Note: the PDK is modified. The flow below ran on ASAP7 with modified .lib files, in which the cells' delays, pin capacitances and power were randomly rescaled. The results are therefore not those of the original ASAP7. The other PDK files (.lef, .gds, wire RC) are unchanged.

**src/rtl/dsp_pkg.sv**
```systemverilog
// Shared definitions for the portable DSP multiply-accumulate processing element.
package dsp_pkg;

    typedef enum logic [2:0] {
        OP_M       = 3'd0,
        OP_MC      = 3'd1,
        OP_MP      = 3'd2,
        OP_MPSH    = 3'd3,
        OP_MPCIN   = 3'd4,
        OP_MPCINSH = 3'd5,
        OP_C       = 3'd6,
        OP_HOLD    = 3'd7
    } dsp_op_t;

    // Number of cycles from presenting a beat to seeing its result on P_o.
    function automatic int dsp_lat(input int abreg, input int mreg);
        return abreg + mreg + 1;
    endfunction

endpackage

```
**src/rtl/dsp_delay_line.sv**
```systemverilog
// Resettable shift register used for the operand and product pipeline stages.
// A depth of zero collapses to a plain wire.
module dsp_delay_line
    import dsp_pkg::*;
#(
    parameter int W     = 1,
    parameter int DEPTH = 1
) (
    input  logic         clock_i,
    input  logic         reset_i,
    input  logic [W-1:0] d,
    output logic [W-1:0] q
);

    generate
        if (DEPTH == 0) begin : g_wire
            assign q = d;
        end else begin : g_regs
            logic [W-1:0] stage [DEPTH];

            // Shift the word one stage per clock; reset empties the whole line.
            always_ff @(posedge clock_i or posedge reset_i) begin
                if (reset_i) begin
                    for (int i = 0; i < DEPTH; i++) begin
                        stage[i] <= '0;
                    end
                end else begin
                    stage[0] <= d;
                    for (int i = 1; i < DEPTH; i++) begin
                        stage[i] <= stage[i-1];
                    end
                end
            end

            assign q = stage[DEPTH-1];
        end
    endgenerate

endmodule

```
**src/rtl/dsp_mac_pipe.sv**
```systemverilog
// Parametrised unsigned multiply-accumulate processing element with valid
// tracking, shift-aligned accumulation and a cascade path for chaining.
module dsp_mac_pipe
    import dsp_pkg::*;
#(
    parameter int AW    = 17,
    parameter int BW    = 17,
    parameter int CW    = 34,
    parameter int PW    = 48,
    parameter int ABREG = 1,
    parameter int MREG  = 1,
    parameter int CREG  = 1,
    parameter int SHIFT = 17
) (
    input  logic          clock_i,
    input  logic          reset_i,
    input  logic          valid_i,
    input  logic [2:0]    op_i,
    input  logic [AW-1:0] A_i,
    input  logic [BW-1:0] B_i,
    input  logic          CREG_en_i,
    input  logic [CW-1:0] C_i,
    input  logic [PW-1:0] PCIN_i,
    output logic [PW-1:0] P_o,
    output logic [PW-1:0] PCOUT_o,
    output logic          valid_o
);

    localparam int MW  = AW + BW;
    localparam int ABW = MW + 4;
    localparam int MSW = MW + 4;

    generate
        if (ABREG < 0 || ABREG > 2) begin : g_bad_abreg
            $fatal(1, "dsp_mac_pipe: ABREG must be 0..2");
        end
        if (MREG < 0 || MREG > 1) begin : g_bad_mreg
            $fatal(1, "dsp_mac_pipe: MREG must be 0..1");
        end
        if (PW < AW + BW) begin : g_bad_pw
            $fatal(1, "dsp_mac_pipe: PW must be at least AW+BW");
        end
        if (CW > PW) begin : g_bad_cw
            $fatal(1, "dsp_mac_pipe: CW must not exceed PW");
        end
    endgenerate

    logic [ABW-1:0] ab_d;
    logic [ABW-1:0] ab_q;
    logic           ab_valid;
    logic [2:0]     ab_op;
    logic [AW-1:0]  ab_a;
    logic [BW-1:0]  ab_b;
    logic [MW-1:0]  m_raw;
    logic [MSW-1:0] m_d;
    logic [MSW-1:0] m_q;
    logic           p_valid;
    dsp_op_t        p_op;
    logic [MW-1:0]  p_m;
    logic [CW-1:0]  c_sel;
    logic [PW-1:0]  m_ext;
    logic [PW-1:0]  c_ext;
    logic [PW-1:0]  p_next;
    logic [PW-1:0]  p_q;
    logic           valid_q;

    // Operands, op and valid travel together through the input stages.
    assign ab_d = {valid_i, op_i, A_i, B_i};

    dsp_delay_line #(.W(ABW), .DEPTH(ABREG)) u_ab_stages (
        .clock_i (clock_i),
        .reset_i (reset_i),
        .d       (ab_d),
        .q       (ab_q)
    );

    assign ab_valid = ab_q[MW+3];
    assign ab_op    = ab_q[MW+2:MW];
    assign ab_a     = ab_q[MW-1:BW];
    assign ab_b     = ab_q[BW-1:0];

    assign m_raw = MW'(ab_a) * MW'(ab_b);
    assign m_d   = {ab_valid, ab_op, m_raw};

    dsp_delay_line #(.W(MSW), .DEPTH(MREG)) u_m_stages (
        .clock_i (clock_i),
        .reset_i (reset_i),
        .d       (m_d),
        .q       (m_q)
    );

    assign p_valid = m_q[MW+3];
    assign p_op    = dsp_op_t'(m_q[MW+2:MW]);
    assign p_m     = m_q[MW-1:0];

    generate
        if (CREG != 0) begin : g_creg
            logic [CW-1:0] c_reg;

            // Capture C only when enabled; the adder sees the value held before the edge.
            always_ff @(posedge clock_i or posedge reset_i) begin
                if (reset_i) begin
                    c_reg <= '0;
                end else if (CREG_en_i) begin
                    c_reg <= C_i;
                end
            end

            assign c_sel = c_reg;
        end else begin : g_no_creg
            assign c_sel = C_i;
        end
    endgenerate

    assign m_ext = PW'(p_m);
    assign c_ext = PW'(c_sel);

    // Select the accumulator update for the beat that has reached the P stage.
    always_comb begin
        p_next = p_q;
        case (p_op)
            OP_M:       p_next = m_ext;
            OP_MC:      p_next = m_ext + c_ext;
            OP_MP:      p_next = m_ext + p_q;
            OP_MPSH:    p_next = m_ext + (p_q >> SHIFT);
            OP_MPCIN:   p_next = m_ext + PCIN_i;
            OP_MPCINSH: p_next = m_ext + (PCIN_i >> SHIFT);
            OP_C:       p_next = c_ext;
            OP_HOLD:    p_next = p_q;
            default:    p_next = p_q;
        endcase
    end

    // Only valid beats touch P, so bubbles never disturb a running accumulation.
    always_ff @(posedge clock_i or posedge reset_i) begin
        if (reset_i) begin
            p_q     <= '0;
            valid_q <= 1'b0;
        end else begin
            valid_q <= p_valid;
            if (p_valid) begin
                p_q <= p_next;
            end
        end
    end

    assign P_o     = p_q;
    assign PCOUT_o = p_q;
    assign valid_o = valid_q;

endmodule

```
**config.mk**
```make
export PLATFORM = asap7
export DESIGN_NAME = dsp_mac_pipe
export DESIGN_NICKNAME = d
export VERILOG_FILES = /design/src/rtl/dsp_pkg.sv /design/src/rtl/dsp_delay_line.sv /design/src/rtl/dsp_mac_pipe.sv
export SDC_FILE = /design/constraint.sdc
export NUM_CORES = 1
export LEC_CHECK = 0
export ABC_AREA = 1
export BUFFER_PORTS_ARGS = -buffer_cell BUFx2_ASAP7_75t_R
export CAP_MARGIN = 20
export CORE_MARGIN = 1.2
export CORE_UTILIZATION = 50
export CORNER = TC
export DETAILED_ROUTE_END_ITERATION = 12
export PLACE_DENSITY = 0.71
export SYNTH_ARGS = -nofsm -noshare
export SYNTH_HDL_FRONTEND = slang
export SYNTH_SLANG_ARGS = --single-unit
export TC_NLDM_LIB_FILES = /design/modified/asap7sc7p5t_AO_RVT_TT_nldm_211120.lib /design/modified/asap7sc7p5t_INVBUF_RVT_TT_nldm_220122.lib /design/modified/asap7sc7p5t_OA_RVT_TT_nldm_211120.lib /design/modified/asap7sc7p5t_SIMPLE_RVT_TT_nldm_211120.lib /design/modified/asap7sc7p5t_SEQ_RVT_TT_nldm_220123.lib
```
**constraint.sdc**
```tcl
# times in ps, capacitances in fF
create_clock -name clock_i -period 1790 [get_ports clock_i]
set_clock_uncertainty 5 [all_clocks]
set_input_delay 447.5 -clock clock_i [delete_from_list [all_inputs] [get_ports clock_i]]
set_output_delay 447.5 -clock clock_i [all_outputs]
set_load 5 [all_outputs]
```
**asap7_excerpts/config.mk**
```make
# Some lines of asap7/config.mk
# A value set with ?= is a default, which the design's own settings replace.
export DONT_USE_CELLS          = *x1p*_ASAP7* *xp*_ASAP7*
export DONT_USE_CELLS          += SDF* ICG*
export IO_PLACER_H             ?= M4
export IO_PLACER_V             ?= M5
export MIN_ROUTING_LAYER       ?= M2
export MIN_CLK_ROUTING_LAYER   ?= M4
export MAX_ROUTING_LAYER       ?= M7
```
**asap7_excerpts/tech.lef**
```lef
# Some lines of asap7/lef/asap7_tech_1x_201209.lef
LAYER M2
  TYPE ROUTING ;
  DIRECTION HORIZONTAL ;
  WIDTH 0.018 ;
  PITCH 0.045 0.036 ;
END M2
LAYER M3
  TYPE ROUTING ;
  DIRECTION VERTICAL ;
  PITCH 0.036 ;
  WIDTH 0.018 ;
END M3
LAYER M4
  TYPE ROUTING ;
  DIRECTION HORIZONTAL ;
  PITCH 0.048 ;
  WIDTH 0.024 ;
END M4
LAYER M5
  TYPE ROUTING ;
  DIRECTION VERTICAL ;
  PITCH 0.048 ;
  WIDTH 0.024 ;
END M5
LAYER M6
  TYPE ROUTING ;
  DIRECTION HORIZONTAL ;
  PITCH 0.064 ;
  WIDTH 0.032 ;
END M6
LAYER M7
  TYPE ROUTING ;
  DIRECTION VERTICAL ;
  PITCH 0.064 ;
  WIDTH 0.032 ;
  TYPE ROUTING ;
  DIRECTION VERTICAL ;
END M7
# Some lines of asap7/lef/asap7sc7p5t_28_R_1x_220121a.lef
SITE asap7sc7p5t
  CLASS CORE ;
  SIZE 0.054 BY 0.270 ;
END asap7sc7p5t
```
**asap7_excerpts/setRC.tcl**
```tcl
# Some lines of asap7/setRC.tcl
# kohm/um and fF/um, for estimates until the routed wires are extracted.
set_layer_rc -layer M2 -resistance 4.62311E-02 -capacitance 1.84542E-01
set_layer_rc -layer M3 -resistance 3.63251E-02 -capacitance 1.53955E-01
set_layer_rc -layer M4 -resistance 2.03083E-02 -capacitance 1.89434E-01
set_layer_rc -layer M5 -resistance 1.93005E-02 -capacitance 1.71593E-01
set_layer_rc -layer M6 -resistance 1.18619E-02 -capacitance 1.76146E-01
set_layer_rc -layer M7 -resistance 1.25311E-02 -capacitance 1.47030E-01
set_wire_rc -signal -resistance 3.23151E-02 -capacitance 1.73323E-01
set_wire_rc -clock -resistance 5.13971E-02 -capacitance 1.44549E-01
```
**asap7_excerpts/modified/cells.lib**
```liberty
/* modified .lib: these are not the original PDK's values */
/* Excerpt of the modified library that the flow read. Cells: for some kinds of gate, the type with
   the most total area after synthesis (run 1). Some cells of the worst setup path after layout (run
   1) are included. Some of that path's arcs have their delay table, with only the index points near
   the path's slews and loads. Where several tables fit an arc's edges, the slowest sets its delay;
   tables that set no delay on this path are left out. The other tables are samples, cut to their
   first index points. Units and nominal conditions, the same in each file, are given once.
   Everything else is left out. */
/* /design/modified/asap7sc7p5t_AO_RVT_TT_nldm_211120.lib (modified) */
library (asap7sc7p5t_AO_RVT_TT_nldm_211120) {
  delay_model : table_lookup;
  capacitive_load_unit (1,ff);
  leakage_power_unit : "1pW";
  time_unit : "1ps";
  voltage_unit : "1V";
  nom_voltage : 0.7;
  lu_table_template (delay_template_7x7_x1) {
    variable_1 : input_net_transition;
    variable_2 : total_output_net_capacitance;
  }
  cell (AO21x1_ASAP7_75t_R) {
    area : 0.08748;
    leakage_power () {
      value : 92.2131;
    }
    pin (Y) {
      direction : output;
      function : "(A1 * A2) + (B)";
      timing () {
        related_pin : "A1";
        timing_sense : positive_unate;
        timing_type : combinational;
        cell_fall (delay_template_7x7_x1) {
          index_1 ("20, 40");
          index_2 ("1.44, 2.88, 5.76");
          values ( \
            "49.423, 58.9124, 76.3544", \
            "59.4949, 69.1132, 86.6189" \
          );
        }
      }
    }
    pin (A1) {
      direction : input;
      capacitance : 0.505983;
      rise_capacitance : 0.505983;
      fall_capacitance : 0.498206;
    }
    pin (A2) {
      direction : input;
      capacitance : 0.518718;
      rise_capacitance : 0.518718;
      fall_capacitance : 0.518345;
    }
    pin (B) {
      direction : input;
      capacitance : 0.519371;
      rise_capacitance : 0.513704;
      fall_capacitance : 0.519371;
    }
  }
}
/* /design/modified/asap7sc7p5t_INVBUF_RVT_TT_nldm_220122.lib (modified) */
library (asap7sc7p5t_INVBUF_RVT_TT_nldm_211120) {
  lu_table_template (delay_template_7x7_x1) {
    variable_1 : input_net_transition;
    variable_2 : total_output_net_capacitance;
  }
  cell (BUFx2_ASAP7_75t_R) {
    area : 0.0729;
    leakage_power () {
      value : 129.605;
    }
    pin (Y) {
      direction : output;
      function : "A";
    }
    pin (A) {
      direction : input;
      capacitance : 0.454137;
      rise_capacitance : 0.454137;
      fall_capacitance : 0.454095;
    }
  }
  cell (BUFx3_ASAP7_75t_R) {
    area : 0.08748;
    pin (Y) {
      direction : output;
      function : "A";
      timing () {
        related_pin : "A";
        timing_sense : positive_unate;
        timing_type : combinational;
        cell_rise (delay_template_7x7_x1) {
          index_1 ("40, 80, 160");
          index_2 ("11.52, 23.04");
          values ( \
            "64.3648, 88.9259", \
            "75.9403, 100.547", \
            "91.6587, 116.181" \
          );
        }
      }
    }
    pin (A) {
      direction : input;
      capacitance : 0.535152;
      rise_capacitance : 0.535152;
      fall_capacitance : 0.535131;
    }
  }
  cell (INVx1_ASAP7_75t_R) {
    area : 0.04374;
    leakage_power () {
      value : 36.3227;
    }
    pin (Y) {
      direction : output;
      function : "!A";
      timing () {
        related_pin : "A";
        timing_sense : negative_unate;
        timing_type : combinational;
        cell_rise (delay_template_7x7_x1) {
          index_1 ("10, 20, 40, 80");
          index_2 ("0.72, 1.44, 2.88, 5.76");
          values ( \
            "16.8768, 22.5348, 33.587, 55.7517", \
            "22.4908, 29.6211, 41.0593, 62.9676", \
            "30.4384, 40.1553, 54.778, 77.5261", \
            "40.9026, 54.5592, 75.157, 105.38" \
          );
        }
      }
    }
    pin (A) {
      direction : input;
      capacitance : 0.725316;
      rise_capacitance : 0.725316;
      fall_capacitance : 0.724987;
    }
  }
}
/* /design/modified/asap7sc7p5t_OA_RVT_TT_nldm_211120.lib (modified) */
library (asap7sc7p5t_OA_RVT_TT_nldm_211120) {
  lu_table_template (delay_template_7x7_x1) {
    variable_1 : input_net_transition;
    variable_2 : total_output_net_capacitance;
  }
  cell (OA21x2_ASAP7_75t_R) {
    area : 0.10206;
    leakage_power () {
      value : 211.608;
    }
    pin (Y) {
      direction : output;
      function : "(A1 * B) + (A2 * B)";
      timing () {
        related_pin : "A1";
        timing_sense : positive_unate;
        timing_type : combinational;
        cell_rise (delay_template_7x7_x1) {
          index_1 ("5, 10");
          index_2 ("1.44, 2.88");
          values ( \
            "38.7042, 45.4714", \
            "41.4949, 48.2575" \
          );
        }
      }
    }
    pin (A1) {
      direction : input;
      capacitance : 0.54359;
      rise_capacitance : 0.536202;
      fall_capacitance : 0.54359;
    }
    pin (A2) {
      direction : input;
      capacitance : 0.573193;
      rise_capacitance : 0.572246;
      fall_capacitance : 0.573193;
    }
    pin (B) {
      direction : input;
      capacitance : 0.561201;
      rise_capacitance : 0.561201;
      fall_capacitance : 0.553809;
    }
  }
}
/* /design/modified/asap7sc7p5t_SIMPLE_RVT_TT_nldm_211120.lib (modified) */
library (asap7sc7p5t_SIMPLE_RVT_TT_nldm_211120) {
  lu_table_template (delay_template_7x7_x1) {
    variable_1 : input_net_transition;
    variable_2 : total_output_net_capacitance;
  }
  power_lut_template (power_template_7x7_x1) {
    variable_1 : input_transition_time;
    variable_2 : total_output_net_capacitance;
  }
  cell (AND2x2_ASAP7_75t_R) {
    area : 0.08748;
    leakage_power () {
      value : 145.292;
    }
    pin (Y) {
      direction : output;
      function : "(A * B)";
      timing () {
        related_pin : "A";
        timing_sense : positive_unate;
        timing_type : combinational;
        cell_rise (delay_template_7x7_x1) {
          index_1 ("5, 10");
          index_2 ("1.44, 2.88, 5.76");
          values ( \
            "23.3497, 27.6554, 35.1361", \
            "24.8052, 29.0979, 36.6074" \
          );
        }
      }
    }
    pin (A) {
      direction : input;
      capacitance : 0.483326;
      rise_capacitance : 0.483326;
      fall_capacitance : 0.470103;
    }
    pin (B) {
      direction : input;
      capacitance : 0.526322;
      rise_capacitance : 0.526025;
      fall_capacitance : 0.526322;
    }
  }
  cell (FAx1_ASAP7_75t_R) {
    area : 0.20412;
    leakage_power () {
      value : 263.114;
    }
    pin (CON) {
      direction : output;
      function : "(!A * !B) + (!A * !CI) + (!B * !CI)";
      timing () {
        related_pin : "CI";
        timing_sense : negative_unate;
        timing_type : combinational;
        when : "(A * !B)";
        cell_fall (delay_template_7x7_x1) {
          index_1 ("40, 80");
          index_2 ("1.44, 2.88");
          values ( \
            "46.2991, 59.5355", \
            "60.4475, 78.0836" \
          );
        }
      }
      internal_power () {
        related_pin : "CI";
        when : "(!A * B)";
        rise_power (power_template_7x7_x1) {
          index_1 ("5, 10, 20");
          index_2 ("0.72, 1.44");
          values ( \
            "0.200126, 0.200903", \
            "0.198711, 0.199395", \
            "0.194391, 0.196466" \
          );
        }
      }
    }
    pin (SN) {
      direction : output;
      function : "(A * B * !CI) + (A * !B * CI) + (!A * B * CI) + (!A * !B * !CI)";
    }
    pin (A) {
      direction : input;
      capacitance : 1.40676;
      rise_capacitance : 1.40393;
      fall_capacitance : 1.40676;
    }
    pin (B) {
      direction : input;
      capacitance : 1.53747;
      rise_capacitance : 1.53681;
      fall_capacitance : 1.53747;
    }
    pin (CI) {
      direction : input;
      capacitance : 1.15073;
      rise_capacitance : 1.14907;
      fall_capacitance : 1.15073;
    }
  }
  cell (NAND2x1_ASAP7_75t_R) {
    area : 0.08748;
    leakage_power () {
      value : 77.5502;
    }
    pin (Y) {
      direction : output;
      function : "(!A) + (!B)";
      timing () {
        related_pin : "A";
        timing_sense : negative_unate;
        timing_type : combinational;
        cell_rise (delay_template_7x7_x1) {
          index_1 ("5, 10, 20");
          index_2 ("0.72, 1.44, 2.88");
          values ( \
            "20.0278, 25.7487, 36.907", \
            "23.3385, 29.2472, 40.3683", \
            "30.3989, 36.1962, 47.455" \
          );
        }
      }
    }
    pin (A) {
      direction : input;
      capacitance : 1.00999;
      rise_capacitance : 1.00999;
      fall_capacitance : 0.97305;
    }
    pin (B) {
      direction : input;
      capacitance : 1.01014;
      rise_capacitance : 1.00862;
      fall_capacitance : 1.01014;
    }
  }
  cell (NOR2x1_ASAP7_75t_R) {
    area : 0.08748;
    leakage_power () {
      value : 49.2377;
    }
    pin (Y) {
      direction : output;
      function : "(!A * !B)";
      timing () {
        related_pin : "B";
        timing_sense : negative_unate;
        timing_type : combinational;
        cell_fall (delay_template_7x7_x1) {
          index_1 ("20, 40, 80, 160, 320");
          index_2 ("0.72, 1.44, 2.88, 5.76");
          values ( \
            "13.2008, 16.7625, 22.4497, 33.1079", \
            "17.2645, 22.1191, 29.6109, 41.125", \
            "22.8129, 29.3354, 39.668, 55.0339", \
            "30.482, 39.3821, 53.4396, 74.6823", \
            "41.0932, 53.2053, 71.9644, 101.093" \
          );
        }
      }
      internal_power () {
        related_pin : "B";
        rise_power (power_template_7x7_x1) {
          index_1 ("5, 10, 20");
          index_2 ("0.72, 1.44, 2.88");
          values ( \
            "0.120883, 0.123252, 0.124954", \
            "0.117051, 0.120696, 0.121707", \
            "0.114419, 0.116362, 0.11852" \
          );
        }
      }
    }
    pin (A) {
      direction : input;
      capacitance : 1.09148;
      rise_capacitance : 1.05048;
      fall_capacitance : 1.09148;
    }
    pin (B) {
      direction : input;
      capacitance : 1.10873;
      rise_capacitance : 1.10873;
      fall_capacitance : 1.10603;
    }
  }
  cell (OR3x1_ASAP7_75t_R) {
    area : 0.08748;
    leakage_power () {
      value : 79.0292;
    }
    pin (Y) {
      direction : output;
      function : "(A) + (B) + (C)";
      timing () {
        related_pin : "A";
        timing_sense : positive_unate;
        timing_type : combinational;
        cell_rise (delay_template_7x7_x1) {
          index_1 ("5, 10");
          index_2 ("0.72, 1.44");
          values ( \
            "19.5579, 24.0565", \
            "22.0212, 26.5113" \
          );
        }
      }
    }
    pin (A) {
      direction : input;
      capacitance : 0.532358;
      rise_capacitance : 0.532358;
      fall_capacitance : 0.530471;
    }
    pin (B) {
      direction : input;
      capacitance : 0.497756;
      rise_capacitance : 0.487569;
      fall_capacitance : 0.497756;
    }
    pin (C) {
      direction : input;
      capacitance : 0.498013;
      rise_capacitance : 0.486876;
      fall_capacitance : 0.498013;
    }
  }
  cell (TIEHIx1_ASAP7_75t_R) {
    area : 0.04374;
    leakage_power () {
      value : 1.10481;
    }
    pin (H) {
      direction : output;
      function : "1";
    }
  }
  cell (XOR2x2_ASAP7_75t_R) {
    area : 0.16038;
    leakage_power () {
      value : 251.26;
    }
    pin (Y) {
      direction : output;
      function : "(A * !B) + (!A * B)";
      timing () {
        related_pin : "A";
        timing_sense : positive_unate;
        timing_type : combinational;
        when : "!B";
        cell_fall (delay_template_7x7_x1) {
          index_1 ("80, 160");
          index_2 ("2.88, 5.76");
          values ( \
            "81.2123, 90.9243", \
            "103.476, 113.641" \
          );
        }
      }
    }
    pin (A) {
      direction : input;
      capacitance : 0.727461;
      rise_capacitance : 0.662926;
      fall_capacitance : 0.727461;
    }
    pin (B) {
      direction : input;
      capacitance : 0.767904;
      rise_capacitance : 0.767904;
      fall_capacitance : 0.761826;
    }
  }
}
/* /design/modified/asap7sc7p5t_SEQ_RVT_TT_nldm_220123.lib (modified) */
library (asap7sc7p5t_SEQ_RVT_TT_nldm_220123) {
  lu_table_template (delay_template_7x7) {
    variable_1 : input_net_transition;
    variable_2 : total_output_net_capacitance;
  }
  power_lut_template (passive_power_template_7x1) {
    variable_1 : input_transition_time;
  }
  cell (DFFASRHQNx1_ASAP7_75t_R) {
    area : 0.37908;
    leakage_power () {
      value : 227.958;
    }
    pin (QN) {
      direction : output;
      function : "IQN";
      timing () {
        related_pin : "CLK";
        timing_sense : non_unate;
        timing_type : rising_edge;
        cell_rise (delay_template_7x7) {
          index_1 ("20, 40, 80");
          index_2 ("2.88, 5.76, 11.52");
          values ( \
            "100.935, 121.244, 156.234", \
            "108.962, 129.276, 164.232", \
            "120.342, 140.656, 175.637" \
          );
        }
      }
    }
    pin (CLK) {
      direction : input;
      capacitance : 0.351803;
      rise_capacitance : 0.351803;
      fall_capacitance : 0.350433;
      internal_power () {
        when : "(!D * !RESETN * !SETN * !QN)";
        rise_power (passive_power_template_7x1) {
          index_1 ("5, 10, 20");
          values ( \
            "0.213611, 0.211286, 0.207382" \
          );
        }
      }
    }
    pin (D) {
      direction : input;
      capacitance : 0.426876;
      rise_capacitance : 0.426876;
      fall_capacitance : 0.424654;
    }
    pin (RESETN) {
      direction : input;
      capacitance : 0.56224;
      rise_capacitance : 0.56224;
      fall_capacitance : 0.560366;
    }
    pin (SETN) {
      direction : input;
      capacitance : 0.820382;
      rise_capacitance : 0.818702;
      fall_capacitance : 0.820382;
    }
    ff (IQN,IQNN) {
      clear : "!SETN";
      clocked_on : "CLK";
      next_state : "!D";
      preset : "!RESETN";
    }
  }
}
```
The following results are with the modified .lib, not the original.
* Yosys cells after proc, flatten, opt, wreduce, memory -nomap -nowiden
Index checks and enable logic that the tools add are counted. W data, S select, Z words.
Storage, ports and cells: register bits after elaboration 159, bits of input ports 123
Cells by class: reduce and logical (&&, ||, !) cells 2, multipliers 1, equality and inequality tests 7, mux-type cells 1, bitwise gates (word level) 1, $add $sub $neg 5
Operator list (number):
- $pmux W48 S7 | 1
- $add A34 B48 Y48 | 2
- $add A34 B31 Y35 | 2
- $add A34 B34 Y35 | 1
- $mul A17 B17 Y34 | 1
- $eq A3 B3 Y1 const B | 4
- $eq A3 B2 Y1 const B | 2
- $eq A3 B1 Y1 const B | 1
- $logic_not A3 Y1 | 1
- $reduce_and A2 Y1 | 1
- $not A1 Y1 | 1

* Depth between registers and ports, before layout
Gate-level depths: netlist (run 1).
depth in word-level cells 3, depth in mapped cells 37, depth with buffers taken out 32

* By module
A second synthesis (run 1) with hierarchy kept.
Unflattened totals: cell total of the unflattened synthesis 2999, area, all modules 335.457 µm²
By module, submodules not included:
- dsp_mac_pipe | area an instance 300.873 µm², cells each 2843, instances 1
- dsp_delay_line | area an instance 17.292 µm², cells each 78, instances 2

* Worst setup path after synthesis (run 1)
OpenSTA, ideal clock, no wires.
path kind flip-flop to flip-flop, from reg u_ab_stages.g_regs.stage, in the netlist u_ab_stages.q[6], to reg u_m_stages.g_regs.stage, in the netlist u_m_stages.q[27], buffers on the path 2, cell stages (with the launch flop) 24, clock period less this slack 1384.4 ps, required time 1751.0 ps, setup slack 405.6 ps, data arrival time 1345.4 ps, cells stage by stage DFFASRHQNx1 BUFx2 BUFx2 NOR2x1 INVx1 FAx1 FAx1 INVx1 FAx1 INVx1 FAx1 INVx1 FAx1 INVx1 FAx1 XOR2x2 AO21x1 AO21x1 AO221x1 NOR2x1 NOR2x1 NOR2x1 NOR2x1 NOR2x1
Between the ends: cells in the longest elaborated chain, start to end 1
Ends and longest elaborated chain:
- start: declaration | RTL line dsp_delay_line.sv:19 | logic [W-1:0] stage [DEPTH];
- start signal: indexed assignment | RTL line dsp_delay_line.sv:30 | stage[i] <= stage[i-1];
- $mul A17 B17 Y34 | RTL line dsp_mac_pipe.sv:82 | assign m_raw = MW'(ab_a) * MW'(ab_b);
- net m_raw[27] | RTL line dsp_mac_pipe.sv:54 | logic [MW-1:0] m_raw;
- end signal: indexed assignment | RTL line dsp_delay_line.sv:30
- end: declaration | RTL line dsp_delay_line.sv:19
The timed path passes the listed nets, and every way through them passes these cells. A chain may end at the register's enable or synchronous reset.

* Final worst setup path (run 1)
from reg u_ab_stages.g_regs.stage, in the netlist u_ab_stages.q[29], to reg u_m_stages.g_regs.stage, in the netlist u_m_stages.q[27]
The elaborated chain is that of the path after synthesis.

* Cells and area after synthesis (run 1), for the excerpt's cell types
Instances and area:
- NOR2x1 | number 696, total area 60.886 µm²
- DFFASRHQNx1 | number 159, total area 60.274 µm²
- FAx1 | number 220, total area 44.906 µm²
- INVx1 | number 629, total area 27.512 µm²
- XOR2x2 | number 148, total area 23.736 µm²
- AND2x2 | number 229, total area 20.033 µm²
- AO21x1 | number 209, total area 18.283 µm²
- BUFx2 | number 154, total area 11.227 µm²
- NAND2x1 | number 79, total area 6.911 µm²
- OA21x2 | number 65, total area 6.634 µm²
- OR3x1 | number 18, total area 1.575 µm²
- BUFx3 | number 7, total area 0.612 µm²
- TIEHIx1 | number 1, total area 0.044 µm²
- types not in the excerpt (33) | number 348, total area 45.446 µm²
- all cells | number 2962, total area 328.079 µm²

* Worst setup path after layout (run 1), arc by arc
With extracted wires. A load is pins plus wire; the timer also models wire resistance, so a delay can differ from the table's value at that load.
Start of the path: path kind flip-flop to flip-flop, launch clock arrival 131.3 ps
Arcs:
- DFFASRHQNx1 | timing arc CLK to QN, edge in and out rise to rise, input wire delay 0.0 ps, input slew 21.3 ps, load capacitance 8.55 fF, cell delay 138.1 ps, arrival at the output 269.4 ps
- BUFx3 | timing arc A to Y, edge in and out rise to rise, input wire delay 0.5 ps, input slew 129.6 ps, load capacitance 14.85 fF, cell delay 90.7 ps, arrival at the output 360.6 ps
- NOR2x1 | timing arc B to Y, edge in and out rise to fall, input wire delay 1.8 ps, input slew 83.6 ps, load capacitance 0.96 fF, cell delay 25.3 ps, arrival at the output 387.7 ps
- INVx1 | timing arc A to Y, edge in and out fall to rise, input wire delay 0.1 ps, input slew 35.9 ps, load capacitance 1.45 fF, cell delay 38.0 ps, arrival at the output 425.8 ps
- FAx1 | timing arc A to SN, edge in and out rise to fall, input wire delay 0.1 ps, input slew 43.0 ps, load capacitance 1.68 fF, cell delay 103.2 ps, arrival at the output 529.1 ps
- FAx1 | timing arc B to CON, edge in and out fall to rise, input wire delay 0.2 ps, input slew 85.0 ps, load capacitance 0.89 fF, cell delay 68.1 ps, arrival at the output 597.3 ps
- FAx1 | timing arc CON to SN, edge in and out rise to fall, input wire delay 0.0 ps, input slew 81.5 ps, load capacitance 0.88 fF, cell delay 39.6 ps, arrival at the output 636.9 ps
- INVx1 | timing arc A to Y, edge in and out fall to rise, input wire delay 0.1 ps, input slew 55.4 ps, load capacitance 1.62 fF, cell delay 47.7 ps, arrival at the output 684.8 ps
- FAx1 | timing arc CI to CON, edge in and out rise to fall, input wire delay 0.2 ps, input slew 55.2 ps, load capacitance 2.01 fF, cell delay 57.5 ps, arrival at the output 742.5 ps
- FAx1 | timing arc CON to SN, edge in and out fall to rise, input wire delay 0.0 ps, input slew 70.5 ps, load capacitance 0.85 fF, cell delay 44.1 ps, arrival at the output 786.6 ps
- INVx1 | timing arc A to Y, edge in and out rise to fall, input wire delay 0.1 ps, input slew 69.9 ps, load capacitance 1.29 fF, cell delay 40.7 ps, arrival at the output 827.4 ps
- FAx1 | timing arc CI to CON, edge in and out fall to rise, input wire delay 0.1 ps, input slew 46.3 ps, load capacitance 0.82 fF, cell delay 49.5 ps, arrival at the output 877.1 ps
- [... 4 more ...]
- INVx1 | timing arc A to Y, edge in and out rise to fall, input wire delay 0.1 ps, input slew 72.0 ps, load capacitance 1.62 fF, cell delay 45.9 ps, arrival at the output 1090.7 ps
- FAx1 | timing arc B to CON, edge in and out fall to rise, input wire delay 0.1 ps, input slew 52.6 ps, load capacitance 1.81 fF, cell delay 68.7 ps, arrival at the output 1159.5 ps
- FAx1 | timing arc CON to SN, edge in and out rise to fall, input wire delay 0.0 ps, input slew 87.6 ps, load capacitance 1.98 fF, cell delay 55.3 ps, arrival at the output 1214.9 ps
- XOR2x2 | timing arc A to Y, edge in and out fall to fall, input wire delay 0.2 ps, input slew 98.7 ps, load capacitance 3.71 fF, cell delay 89.1 ps, arrival at the output 1304.2 ps
- AO21x1 | timing arc A1 to Y, edge in and out fall to fall, input wire delay 0.1 ps, input slew 35.0 ps, load capacitance 2.30 fF, cell delay 62.7 ps, arrival at the output 1366.9 ps
- AO21x1 | timing arc B to Y, edge in and out fall to fall, input wire delay 0.1 ps, input slew 38.3 ps, load capacitance 0.55 fF, cell delay 50.1 ps, arrival at the output 1417.1 ps
- AO221x1 | timing arc B2 to Y, edge in and out fall to fall, input wire delay 0.0 ps, input slew 16.6 ps, load capacitance 1.11 fF, cell delay 58.6 ps, arrival at the output 1475.8 ps
- NOR2x1 | timing arc A to Y, edge in and out fall to rise, input wire delay 0.0 ps, input slew 26.8 ps, load capacitance 3.53 fF, cell delay 29.9 ps, arrival at the output 1505.7 ps
- NOR2x1 | timing arc B to Y, edge in and out rise to fall, input wire delay 0.6 ps, input slew 42.6 ps, load capacitance 2.63 fF, cell delay 28.9 ps, arrival at the output 1535.1 ps
- NOR2x1 | timing arc B to Y, edge in and out fall to rise, input wire delay 0.1 ps, input slew 35.0 ps, load capacitance 1.19 fF, cell delay 20.0 ps, arrival at the output 1555.3 ps
- NOR2x1 | timing arc B to Y, edge in and out rise to fall, input wire delay 0.1 ps, input slew 25.0 ps, load capacitance 1.13 fF, cell delay 16.4 ps, arrival at the output 1571.8 ps
- NOR2x1 | timing arc B to Y, edge in and out fall to rise, input wire delay 0.0 ps, input slew 24.7 ps, load capacitance 0.56 fF, cell delay 13.8 ps, arrival at the output 1585.7 ps
At the end point: data arrival time 1585.7 ps, required time 1884.7 ps, setup slack 299.0 ps

The following results are with the modified .lib, not the original.
==> summary.md, run 1 <==
| Metric | Value |
|---|---|
| Final hold vios | `0` |
| WL final | `7670 um` |
| CTS max path bufs | `2` |
| I/O pins | `220` |
| Number of diodes | `0` |
| Worst hold-check path type | `reg2reg` |
| Layout Nets | `3,580` |
| CTS Hold Buffers Added | `0` |
| DR pass1 iterations | `4` |
| Leakage power | `201 nW` |
| Post-Place Cells | `3,454` |
| Slew @ Worst Pin | `262 ps` |
| Fin crit share | `0.833` |
| Layout Cells excl Fill | `3,486` |
| Root Driver | `BUFx8` |
| MaxCap Viol Count | `0` |
| Worst-path clk slew | `23 ps` |
| Critical Path Max Stage Delay | `138 ps` |
| Critical path depth in cells | `22` |
| Post-synthesis sequential area ratio | `0.184` |
| Largest delay share family, worst path | `adder cells` |
| Period minus WS final | `1491 ps` |
| Unrepaired setup endpoints after global routing | `no` |
| Ys async rst share | `1.00` |
| Syn. warnings | `1` |
| Fin Hold WS | `70.5 ps` |
| Die Span Y | `28.0 um` |
| Starting Density | `0.506` |
| Syn Area/Cell | `0.111 sq um` |
| Vias per inst | `6.86` |
| PwrDens | `4180 nW/um^2` |
| Vias in the first global route | `22,400` |
| Largest net degree at the start of global routing | `82` |
| R2R cell count | `22` |
| CTS tree | `done` |
| FP Rows | `94` |
| Slack of the critical path | `299 ps` |
| Fmax | `0.671 GHz` |
| CP Max Fanout | `11` |
| Die ar. | `785 sq um` |
| Final HPWL DP | `6390 um` |
| Post-CTS sizing | `0` |
| Worst setup SP type | `register` |
| GR Util M2 | `0.268` |
| DRC viols | `0` |
| CTS buffer count | `17` |
| Antenna Violating Nets Remaining | `0` |
| Cell taking the most area after synthesis | `NOR2x1` |
| Setup violators final | `0` |
| Dominant cells by area after synthesis | `NOR2x1, DFFASRHQNx1, FAx1, INVx1, XOR2x2` |
| Cells after Synth | `2,962` |
| FF+latch count, synth | `159` |
| Share of cells above drive strength 1 | `0.251` |
| Congestion Overflow GR | `0` |
| Post-CTS Setup Inserts | `0` |
| Core outline area | `648 sq um` |
| Worst VDD drop | `3480 uV` |
| CTS sink count | `159` |
| Post-place setup slack | `304 ps` |
| Critical path class | `reg2reg` |
| WP buf/inv | `6` |
| DR iter-0 viols | `667` |
| Layout area overhead | `8.44%` |
| Slew margin rel. | `0.180` |
| Avg WL per Cell | `2.20 um` |
| WP data required | `1885 ps` |
| GRT Total Usage | `0.118` |
| CTS H-tree depth | `4` |
| Skew-Pair Late Insertion Delay | `133 ps` |
| Design area | `356 sq um` |
| Post-Syn Area | `328 sq um` |
| Post-DP Area | `349 sq um` |
| Worst hold stages | `1` |
| Distinct cell type count after synthesis | `46` |
| Critical Path End Type | `register` |
| First-pass GRT wire length | `11,900 um` |
| Die width | `28.0 um` |
| WP data arrival | `1586 ps` |
| Share of the synthesized area in the top cell type | `0.186` |
| Status | `finished clean` |
| M3 usage | `0.253` |
| Fin. max-slew vios | `0` |
| M4 Use GR | `0.0297` |
| PortBufs | `219` |
| Gpl congestion | `0.637` |
| GRT Max-Usage Layer | `M2` |
| Via Count | `23,900` |
| Crit-path cells | `BUFx3 -> NOR2x1 -> INVx1 -> FAx1 -> FAx1 -> INVx1 -> FAx1 -> INVx1 -> FAx1 -> INVx1 -> FAx1 -> INVx1 -> FAx1 -> XOR2x2 -> AO21x1 -> AO21x1 -> AO221x1 -> NOR2x1 -> NOR2x1 -> NOR2x1 -> NOR2x1 -> NOR2x1` |
| Fin Setup TNS | `0 ps` |
| Ys flop type | `DFFASRHQNx1` |
| Max stage delay cell, worst path | `DFFASRHQNx1` |
[registers in the layout, indices dropped and copies added, names as in the netlist]
name,count
PCOUT_o,48
u_ab_stages.q,38
u_m_stages.q,38
c_sel,34
valid_o,1
[layout by cell type (no fill, tap or decap), drive strengths merged]
cell type	count
AND2	229
AND3	45
AND4	8
AND5	2
AO21	209
AO22	6
AO221	25
AO32	5
AOI21	52
AOI211	1
AOI22	32
AOI221	9
BUF	285
DFFASRHQN	159
FA	220
INV	653
MAJ	2
NAND2	81
NAND3	1
NOR2	709
NOR3	32
OA21	65
OA211	7
OA22	2
OAI21	36
OAI22	9
OR2	2
OR3	18
OR4	5
OR5	2
TIEHI	159
XNOR2	32
XOR2	148
[power breakdown]
part	internal (mW)	leakage, nW	switching, mW
Sequential	0.114	22.1	0.0309
Clock	0.0435	9.24	0.0485
Combinational	0.518	170	0.734
[synthesized netlist by cell type, types with 32 or more instances]
cell	count
NOR2x1	696
INVx1	629
AND2x2	229
FAx1	220
AO21x1	209
DFFASRHQNx1	159
BUFx2	154
XOR2x2	148
NAND2x1	79
OA21x2	65
AOI21x1	52
AND3x1	45
OAI21x1	36
AOI22x1	32
[final timing paths]
| kind | from | end | slack (ps) |
|---|---|---|---|
| worst max-delay path | u_ab_stages.q[29] | u_m_stages.q[27] | 299 |
| worst min-delay path | u_ab_stages.q[37] | u_m_stages.q[37] | 70 |
| worst max register to register | u_ab_stages.q[29] | u_m_stages.q[27] | 299 |
| worst min register to register | u_ab_stages.q[37] | u_m_stages.q[37] | 70 |
| max in group asynchronous | reset_i | PCOUT_o[26] | 1078 |
| min in group asynchronous | reset_i | u_ab_stages.q[20] | 348 |
[metal layers]
layer / vias up / wire length (um)
M7: - / 0
M6: 0 / 0
M5: 0 / 195
M4: 180 / 868
M3: 1659 / 3920
M2: 13300 / 2690
M1: 8775 / -
[logic make-up (layout without fill, tap and decap cells)]
family	count (synthesis)	in the layout	synth area share
buf+inv	808	938	0.126
compound gates	458	458	0.150
fa+ha+maj	222	222	0.138
other cells	1	159	0.000133
xor+xnor	180	180	0.0880
flops	159	159	0.184
simple gates	1134	1134	0.314
[layout make-up]
cell class / instances / area [sq um]
Tap cell: 236 / 6.88
Clock buffer: 17 / 5.31
Fill cell: 3509 / 292
Clock inverter: 15 / 1.43
Inverter: 638 / 28.3
Sequential cell: 159 / 60.3
Tie cell: 159 / 6.95
Timing Repair Buffer: 268 / 20.4
Multi-Input combinational cell: 1994 / 226
[stage by stage]
| step | util | power (mW) |
|---|---|---|
| global route | 0.549 | 1.56 |
| global placement | 0.538 | 1.38 |
| floorplan | - | 1.28 |
| detailed placement | 0.538 | 1.40 |
| CTS | 0.549 | 1.49 |
| finish | 0.549 | 1.49 |
(Power assumes the default switching activity.)
==> run 2, diff against run 1 <==
--- a/config.mk
+++ b/config.mk
@@ -5,14 +5,14 @@
 export SDC_FILE = /design/constraint.sdc
 export NUM_CORES = 1
 export LEC_CHECK = 0
-export ABC_AREA = 1
+export ABC_AREA = 0
 export BUFFER_PORTS_ARGS = -buffer_cell BUFx2_ASAP7_75t_R
 export CAP_MARGIN = 20
 export CORE_MARGIN = 1.2
 export CORE_UTILIZATION = 50
 export CORNER = TC
 export DETAILED_ROUTE_END_ITERATION = 12
-export PLACE_DENSITY = 0.71
+export PLACE_DENSITY = 0.73
 export SYNTH_ARGS = -nofsm -noshare
 export SYNTH_HDL_FRONTEND = slang
 export SYNTH_SLANG_ARGS = --single-unit
==> constraint.sdc (replaced) <==
# times in ps, capacitances in fF
create_clock -name clock_i -period 1310 [get_ports clock_i]
set_clock_uncertainty 5 [all_clocks]
set_input_delay 327.5 -clock clock_i [delete_from_list [all_inputs] [get_ports clock_i]]
set_output_delay 327.5 -clock clock_i [all_outputs]
set_load 5 [all_outputs]
The following results are with the modified .lib, not the original.
==> summary.md, run 2 <==
| Metric | Value |
|---|---|
| Status | `finished with violations (was finished clean)` |
| Failing checks | `setup timing` |
| Vias per inst | `7.21 (was 6.86)` |
| WP data required | `1405 ps (was 1885 ps)` |
| Commonest non-fill, non-tap cell in the layout | `INVx1 (was NOR2x1)` |
| Congestion Overflow GR | `0 (unchanged)` |
| Cell taking the most area after synthesis | `DFFASRHQNx1 (was NOR2x1)` |
| PwrDens | `5910 nW/um^2 (was 4180 nW/um^2)` |
| First-pass GRT wire length | `12,400 um (was 11,900 um)` |
| CTS H-tree depth | `4 (unchanged)` |
| Fin Hold WS | `63.6 ps (was 70.5 ps)` |
| Final Util | `0.583 (was 0.549)` |
| WP data arrival | `1554 ps (was 1586 ps)` |
| Die width | `27.9 um (was 28.0 um)` |
| Die Span Y | `27.9 um (was 28.0 um)` |
| Syn. warnings | `1 (unchanged)` |
| Layout Nets | `3,556 (was 3,580)` |
| Worst setup SP type | `register (unchanged)` |
| FP Rows | `94 (unchanged)` |
| Pwr Total | `2.23 mW (was 1.49 mW)` |
| Critical path class | `reg2reg (unchanged)` |
| Ys flop type | `DFFASRHQNx1 (unchanged)` |
| Synth cell count leaders | `INVx1, NOR2x1, FAx1 (was NOR2x1, INVx1, AND2x2)` |
| DR pass1 iterations | `4 (unchanged)` |
| WL final | `7900 um (was 7670 um)` |
| Skew-Pair Late Insertion Delay | `133 ps (about the same)` |
| Max stage delay cell, worst path | `FAx1 (was DFFASRHQNx1)` |
| Post-DP Area | `366 sq um (was 349 sq um)` |
| Critical Path Max Stage Delay | `103 ps (was 138 ps)` |
| Antenna Violating Nets Remaining | `0 (unchanged)` |
| Post-synthesis sequential area ratio | `0.185 (was 0.184)` |
| Layout area overhead | `15.7% (was 8.44%)` |
| Unrepaired setup endpoints after global routing | `yes (was no)` |
| Slew margin rel. | `0.245 (was 0.180)` |
| Slew @ Worst Pin | `242 ps (was 262 ps)` |
| CTS tree | `done (unchanged)` |
| WP buf/inv | `8 (was 6)` |
| Cells after Synth | `2,716 (was 2,962)` |
| Final hold vios | `0 (unchanged)` |
| Most used cell, CP | `FAx1` |
| Post-place setup slack | `-146 ps (was 304 ps)` |
| Starting Density | `0.504 (was 0.506)` |
| FF+latch count, synth | `159 (unchanged)` |
| Fin. max-slew vios | `0 (unchanged)` |
| Worst-path clk slew | `22 ps (was 23 ps)` |
| Worst hold-check path type | `reg2reg (unchanged)` |
| Gpl congestion | `0.626 (was 0.637)` |
| Largest net degree at the start of global routing | `71 (was 82)` |
| I/O pins | `220 (unchanged)` |
| Fin Setup TNS | `-1756 ps (was 0 ps)` |
| Leakage power | `256 nW (was 201 nW)` |
| CTS buffer count | `17 (unchanged)` |
| Core outline area | `647 sq um (was 648 sq um)` |
| PortBufs | `219 (unchanged)` |
| Critical Path End Type | `register (unchanged)` |
| CTS Hold Buffers Added | `0 (unchanged)` |
| Worst VDD drop | `3460 uV (was 3480 uV)` |
| GRT Total Usage | `0.122 (was 0.118)` |
| Post-Syn Area | `326 sq um (was 328 sq um)` |
| Slack of the critical path | `-149 ps (was 299 ps)` |
| Dominant cells by area after synthesis | `DFFASRHQNx1, FAx1, XNOR2x2, NOR2x1, INVx1 (was NOR2x1, DFFASRHQNx1, FAx1, INVx1, XOR2x2)` |
| MaxCap Viol Count | `0 (unchanged)` |
| Share of the synthesized area in the top cell type | `0.185 (was 0.186)` |
| Final HPWL DP | `6570 um (was 6390 um)` |
| Die ar. | `780 sq um (was 785 sq um)` |
| Post-Place Cells | `3,392 (was 3,454)` |
| CP startpoint | `u_ab_stages.q[6] (was u_ab_stages.q[29])` |
| Max reg flops | `48 (unchanged)` |
| Design area | `377 sq um (was 356 sq um)` |
| Layout Cells excl Fill | `3,462 (was 3,486)` |
| Worst hold start | `u_ab_stages.q[35] (was u_ab_stages.q[37])` |
| Distinct cell type count after synthesis | `51 (was 46)` |
| Syn Area/Cell | `0.120 sq um (was 0.111 sq um)` |
| Avg WL per Cell | `2.28 um (was 2.20 um)` |
| Fin crit share | `1.11 (was 0.833)` |
| CTS max path bufs | `2 (unchanged)` |
| Via Count | `25,000 (was 23,900)` |
| Root Driver | `BUFx8 (unchanged)` |
| Dominant cell by count in the synthesized netlist | `INVx1 (was NOR2x1)` |
| Commonest non-fill, non-tap cells in the layout | `INVx1, NOR2x1, BUFx3 (was NOR2x1, INVx1, AND2x2)` |
| CTS sink count | `159 (unchanged)` |
| Setup violators final | `17 (was 0)` |
| Fmax | `0.685 GHz (was 0.671 GHz)` |
| Crit-path cells | `BUFx6f -> BUFx3 -> NOR2x1 -> FAx1 -> INVx1 -> FAx1 -> INVx1 -> FAx1 -> INVx1 -> FAx1 -> INVx1 -> FAx1 -> INVx1 -> FAx1 -> BUFx3 -> XOR2x2 -> NAND2x1 -> OR4x1 -> AO21x1 -> MAJx2 -> MAJx2 -> OAI21x1 -> AO221x1 -> AO31x2 (was BUFx3 -> NOR2x1 -> INVx1 -> FAx1 -> FAx1 -> INVx1 -> FAx1 -> INVx1 -> FAx1 -> INVx1 -> FAx1 -> INVx1 -> FAx1 -> XOR2x2 -> AO21x1 -> AO21x1 -> AO221x1 -> NOR2x1 -> NOR2x1 -> NOR2x1 -> NOR2x1 -> NOR2x1)` |
| Largest delay share family, worst path | `adder cells (unchanged)` |
| Share of cells above drive strength 1 | `0.435 (was 0.251)` |
| Number of diodes | `0 (unchanged)` |
| DR iter-0 viols | `527 (was 667)` |
| DRC viols | `0 (unchanged)` |
| Period minus WS final | `1459 ps (was 1491 ps)` |
| Ys async rst share | `1.00 (unchanged)` |
| CP Max Fanout | `7 (was 11)` |
| Vias in the first global route | `23,900 (was 22,400)` |
| Worst r2r src | `u_ab_stages.q[6] (was u_ab_stages.q[29])` |
==> run 2: cell families (layout without fill, tap and decap cells) <==
| family | after synthesis | count (layout) | share of synthesized area |
|---|---|---|---|
| compound gates | 516 | 516 | 0.185 |
| xor+xnor | 254 | 254 | 0.125 |
| fa+ha+maj | 301 | 301 | 0.170 |
| buf+inv | 682 | 1034 | 0.113 |
| flops | 159 | 159 | 0.185 |
| other cells | 1 | 159 | 0.000134 |
| simple gates | 803 | 803 | 0.221 |
==> run 2: cell type report <==
cell class / instances / area, sq um
clock buffer: 22 / 6.01
sequential: 159 / 60.3
tap: 236 / 6.88
clock inverter: 10 / 0.700
fill: 3305 / 270
multi-input combinational: 1874 / 229
inverter: 469 / 20.7
tie: 159 / 6.95
timing repair buffer: 533 / 46.5
==> run 2: report_power, final <==
group,switching (mW),total [mW],internal (mW),leakage [nW]
clock network,0.0559,0.119,0.0633,9.39
logic,0.880,1.89,1.01,224
registers,0.0547,0.215,0.160,22.6
total,0.990,2.23,1.24,256
==> run 2: final timing paths <==
| kind | end | slack [ps] | cells past startpoint |
|---|---|---|---|
| max reg2reg | u_m_stages.q[33] | -149 | 24 |
| min | u_m_stages.q[35] | 64 | 1 |
| max | u_m_stages.q[33] | -149 | 24 |
| min in group asynchronous | u_ab_stages.q[37] | 226 | 2 |
| min reg2reg | u_m_stages.q[35] | 64 | 1 |
| max in group asynchronous | u_m_stages.q[4] | 755 | 4 |
==> run 2: routing by layer <==
| metal | global-route usage | routed length [um] |
|---|---|---|
| M2 | 0.263 | 2570 |
| M3 | 0.265 | 4120 |
| M4 | 0.0296 | 897 |
| M5 | 0.0333 | 315 |
| M6 | 0 | 0 |
| M7 | 0 | 0 |
==> run 2: repair_timing <==
action	4_1_cts	5_1_grt
endpoints found under the setup margin	16	21
setup buffers	26	14
pin swaps	44	39
resized for setup	8	4
==> run 3, diff against run 2 <==
--- a/config.mk
+++ b/config.mk
@@ -12,6 +12,7 @@
 export CORE_UTILIZATION = 50
 export CORNER = TC
 export DETAILED_ROUTE_END_ITERATION = 12
+export MAX_ROUTING_LAYER = M5
 export PLACE_DENSITY = 0.73
 export SYNTH_ARGS = -nofsm -noshare
 export SYNTH_HDL_FRONTEND = slang
The following results are with the modified .lib, not the original.
==> summary.md, run 3 (synthesized netlist as in run 2, its figures left out) <==
| Metric | Value |
|---|---|
| Status | `finished with violations (unchanged)` |
| Failing checks | `setup timing (unchanged)` |
| Commonest non-fill, non-tap cell in the layout | `INVx1 (unchanged)` |
| Die ar. | `780 sq um (unchanged)` |
| FP Rows | `94 (unchanged)` |
| CTS H-tree depth | `4 (unchanged)` |
| I/O pins | `220 (unchanged)` |
| Die width | `27.9 um (unchanged)` |
| First-pass GRT wire length | `12,500 um (was 12,400 um)` |
| Vias per inst | `7.20 (was 7.21)` |
| PortBufs | `219 (unchanged)` |
| CTS Hold Buffers Added | `0 (unchanged)` |
| M4 Use GR | `0.0291 (was 0.0296)` |
| Leakage power | `258 nW (was 256 nW)` |
| Worst setup SP type | `register (unchanged)` |
| CTS tree | `done (unchanged)` |
| WP data required | `1403 ps (was 1405 ps)` |
| CTS sink count | `159 (unchanged)` |
| Die Span Y | `27.9 um (unchanged)` |
| CP Max Fanout | `5 (was 7)` |
| PwrDens | `5910 nW/um^2 (about the same)` |
| Fmax | `0.692 GHz (was 0.685 GHz)` |
| Period minus WS final | `1445 ps (was 1459 ps)` |
| WL final | `7940 um (was 7900 um)` |
| Layout area overhead | `16.1% (was 15.7%)` |
| Starting Density | `0.504 (unchanged)` |
| Slew @ Worst Pin | `247 ps (was 242 ps)` |
| Number of diodes | `0 (unchanged)` |
| Commonest non-fill, non-tap cells in the layout | `INVx1, NOR2x1, BUFx3 (unchanged)` |
| Antenna Violating Nets Remaining | `0 (unchanged)` |
| Post-Place Cells | `3,391 (was 3,392)` |
| Via Count | `25,000 (about the same)` |
| DRC viols | `0 (unchanged)` |
| Fin crit share | `1.10 (was 1.11)` |
| Setup violators final | `16 (was 17)` |
| Slew margin rel. | `0.227 (was 0.245)` |
| Final hold vios | `0 (unchanged)` |
| Worst-path clk slew | `22 ps (about the same)` |
| GRT Max-Usage Layer | `M3 (unchanged)` |
| Root Driver | `BUFx8 (unchanged)` |
| Layout Cells excl Fill | `3,467 (was 3,462)` |
| CTS buffer count | `17 (unchanged)` |
| DR pass1 iterations | `4 (unchanged)` |
| Share of cells above drive strength 1 | `0.436 (was 0.435)` |
| Slack of the critical path | `-135 ps (was -149 ps)` |
| Critical path class | `reg2reg (unchanged)` |
| Critical Path End Type | `register (unchanged)` |
| Unrepaired setup endpoints after global routing | `yes (unchanged)` |
| Congestion Overflow GR | `0 (unchanged)` |
| Layout Nets | `3,562 (was 3,556)` |
| GR Util M2 | `0.268 (was 0.263)` |
| Worst hold-check path type | `reg2reg (unchanged)` |
| Largest net degree at the start of global routing | `71 (unchanged)` |
| Skew-Pair Late Insertion Delay | `135 ps (was 133 ps)` |
| Max reg flops | `48 (unchanged)` |
| Worst VDD drop | `4110 uV (was 3460 uV)` |
| WP data arrival | `1539 ps (was 1554 ps)` |
| DR iter-0 viols | `637 (was 527)` |
| GRT Total Usage | `0.160 (was 0.122)` |
| Vias in the first global route | `23,800 (was 23,900)` |
| Core outline area | `647 sq um (unchanged)` |
| Gpl congestion | `0.709 (was 0.626)` |
| Fin Setup TNS | `-1620 ps (was -1756 ps)` |
| M3 usage | `0.269 (was 0.265)` |
| Fin. max-slew vios | `0 (unchanged)` |
| Avg WL per Cell | `2.29 um (was 2.28 um)` |
| MaxCap Viol Count | `0 (unchanged)` |
| CTS max path bufs | `2 (unchanged)` |
| Final HPWL DP | `6570 um (about the same)` |
-- run 3: cell count changes in the layout (fill, tap and decap cells not counted), sizes merged --
cell and change:
BUF +5
-- run 3: final cells by class --
cell class,count,area (sq um)
Fill cell,3308,269
Multi-Input combinational cell,1874,229
Sequential cell,159,60.3
Timing Repair Buffer,539,47.8
Inverter,469,20.7
Tie cell,159,6.95
Tap cell,236,6.88
Clock buffer,21,5.93
Clock inverter,10,0.714
-- run 3: where the power goes --
group / internal (mW) / leakage (nW) / switching [mW]
clock: 0.0630 / 9.34 / 0.0565
sequential: 0.160 / 22.6 / 0.0554
combinational: 1.02 / 226 / 0.881
total: 1.24 / 258 / 0.993
-- run 3: worst max-delay path, cell delays in order, from the launching register on --
cell and delay, ps:
DFFASRHQNx1 120, BUFx3 60, NOR2x1 20, FAx1 72, INVx1 40, FAx1 86, INVx1 45, FAx1 76
INVx1 40, FAx1 87, INVx1 43, FAx1 76, INVx1 43, FAx1 116, XOR2x2 76, NAND2x1 33
OR2x2 43, AND4x1 36, AO21x1 42, MAJx2 44, MAJx2 46, OA21x2 58, OA31x2 63, XNOR2x1 37
-- run 3: through the flow --
stage	power (mW)	utilization	hold WS (ps)	setup WS [ps]	instance area, sq um
after floorplan	1.69	-	70.6	-140	337
after global placement	2.05	0.566	73.0	-108	366
after detailed placement	2.08	0.566	71.7	-138	366
after CTS	2.23	0.582	66.7	-126	376
after global routing	2.33	0.585	70.6	-209	378
final	2.24	0.585	66.2	-135	378
-- run 3: what timing repair did --
action,in CTS,in global routing
cloned,1,0
resized for setup,17,11
setup buffers,28,20
endpoints found under the setup margin,16,20
pin swaps,37,62
-- run 3: path summary, 6_finish.rpt --
path                                        start                 to  slack, ps  cells after the start
worst max-delay path            u_ab_stages.q[29]   u_m_stages.q[29]       -135                     23
min in group asynchronous                 reset_i  u_ab_stages.q[37]        223                      2
worst min register to register  u_ab_stages.q[35]   u_m_stages.q[35]         66                      1
worst max register to register  u_ab_stages.q[29]   u_m_stages.q[29]       -135                     23
worst min-delay path            u_ab_stages.q[35]   u_m_stages.q[35]         66                      1
max in group asynchronous                 reset_i         PCOUT_o[8]        773                      4
-- run 3: routing by layer --
metal / vias to the layer above / routed length (um)
M1: 8962 / -
M2: 14000 / 2600
M3: 1779 / 4180
M4: 235 / 885
M5: 0 / 279
M6: 0 / 0
M7: - / 0
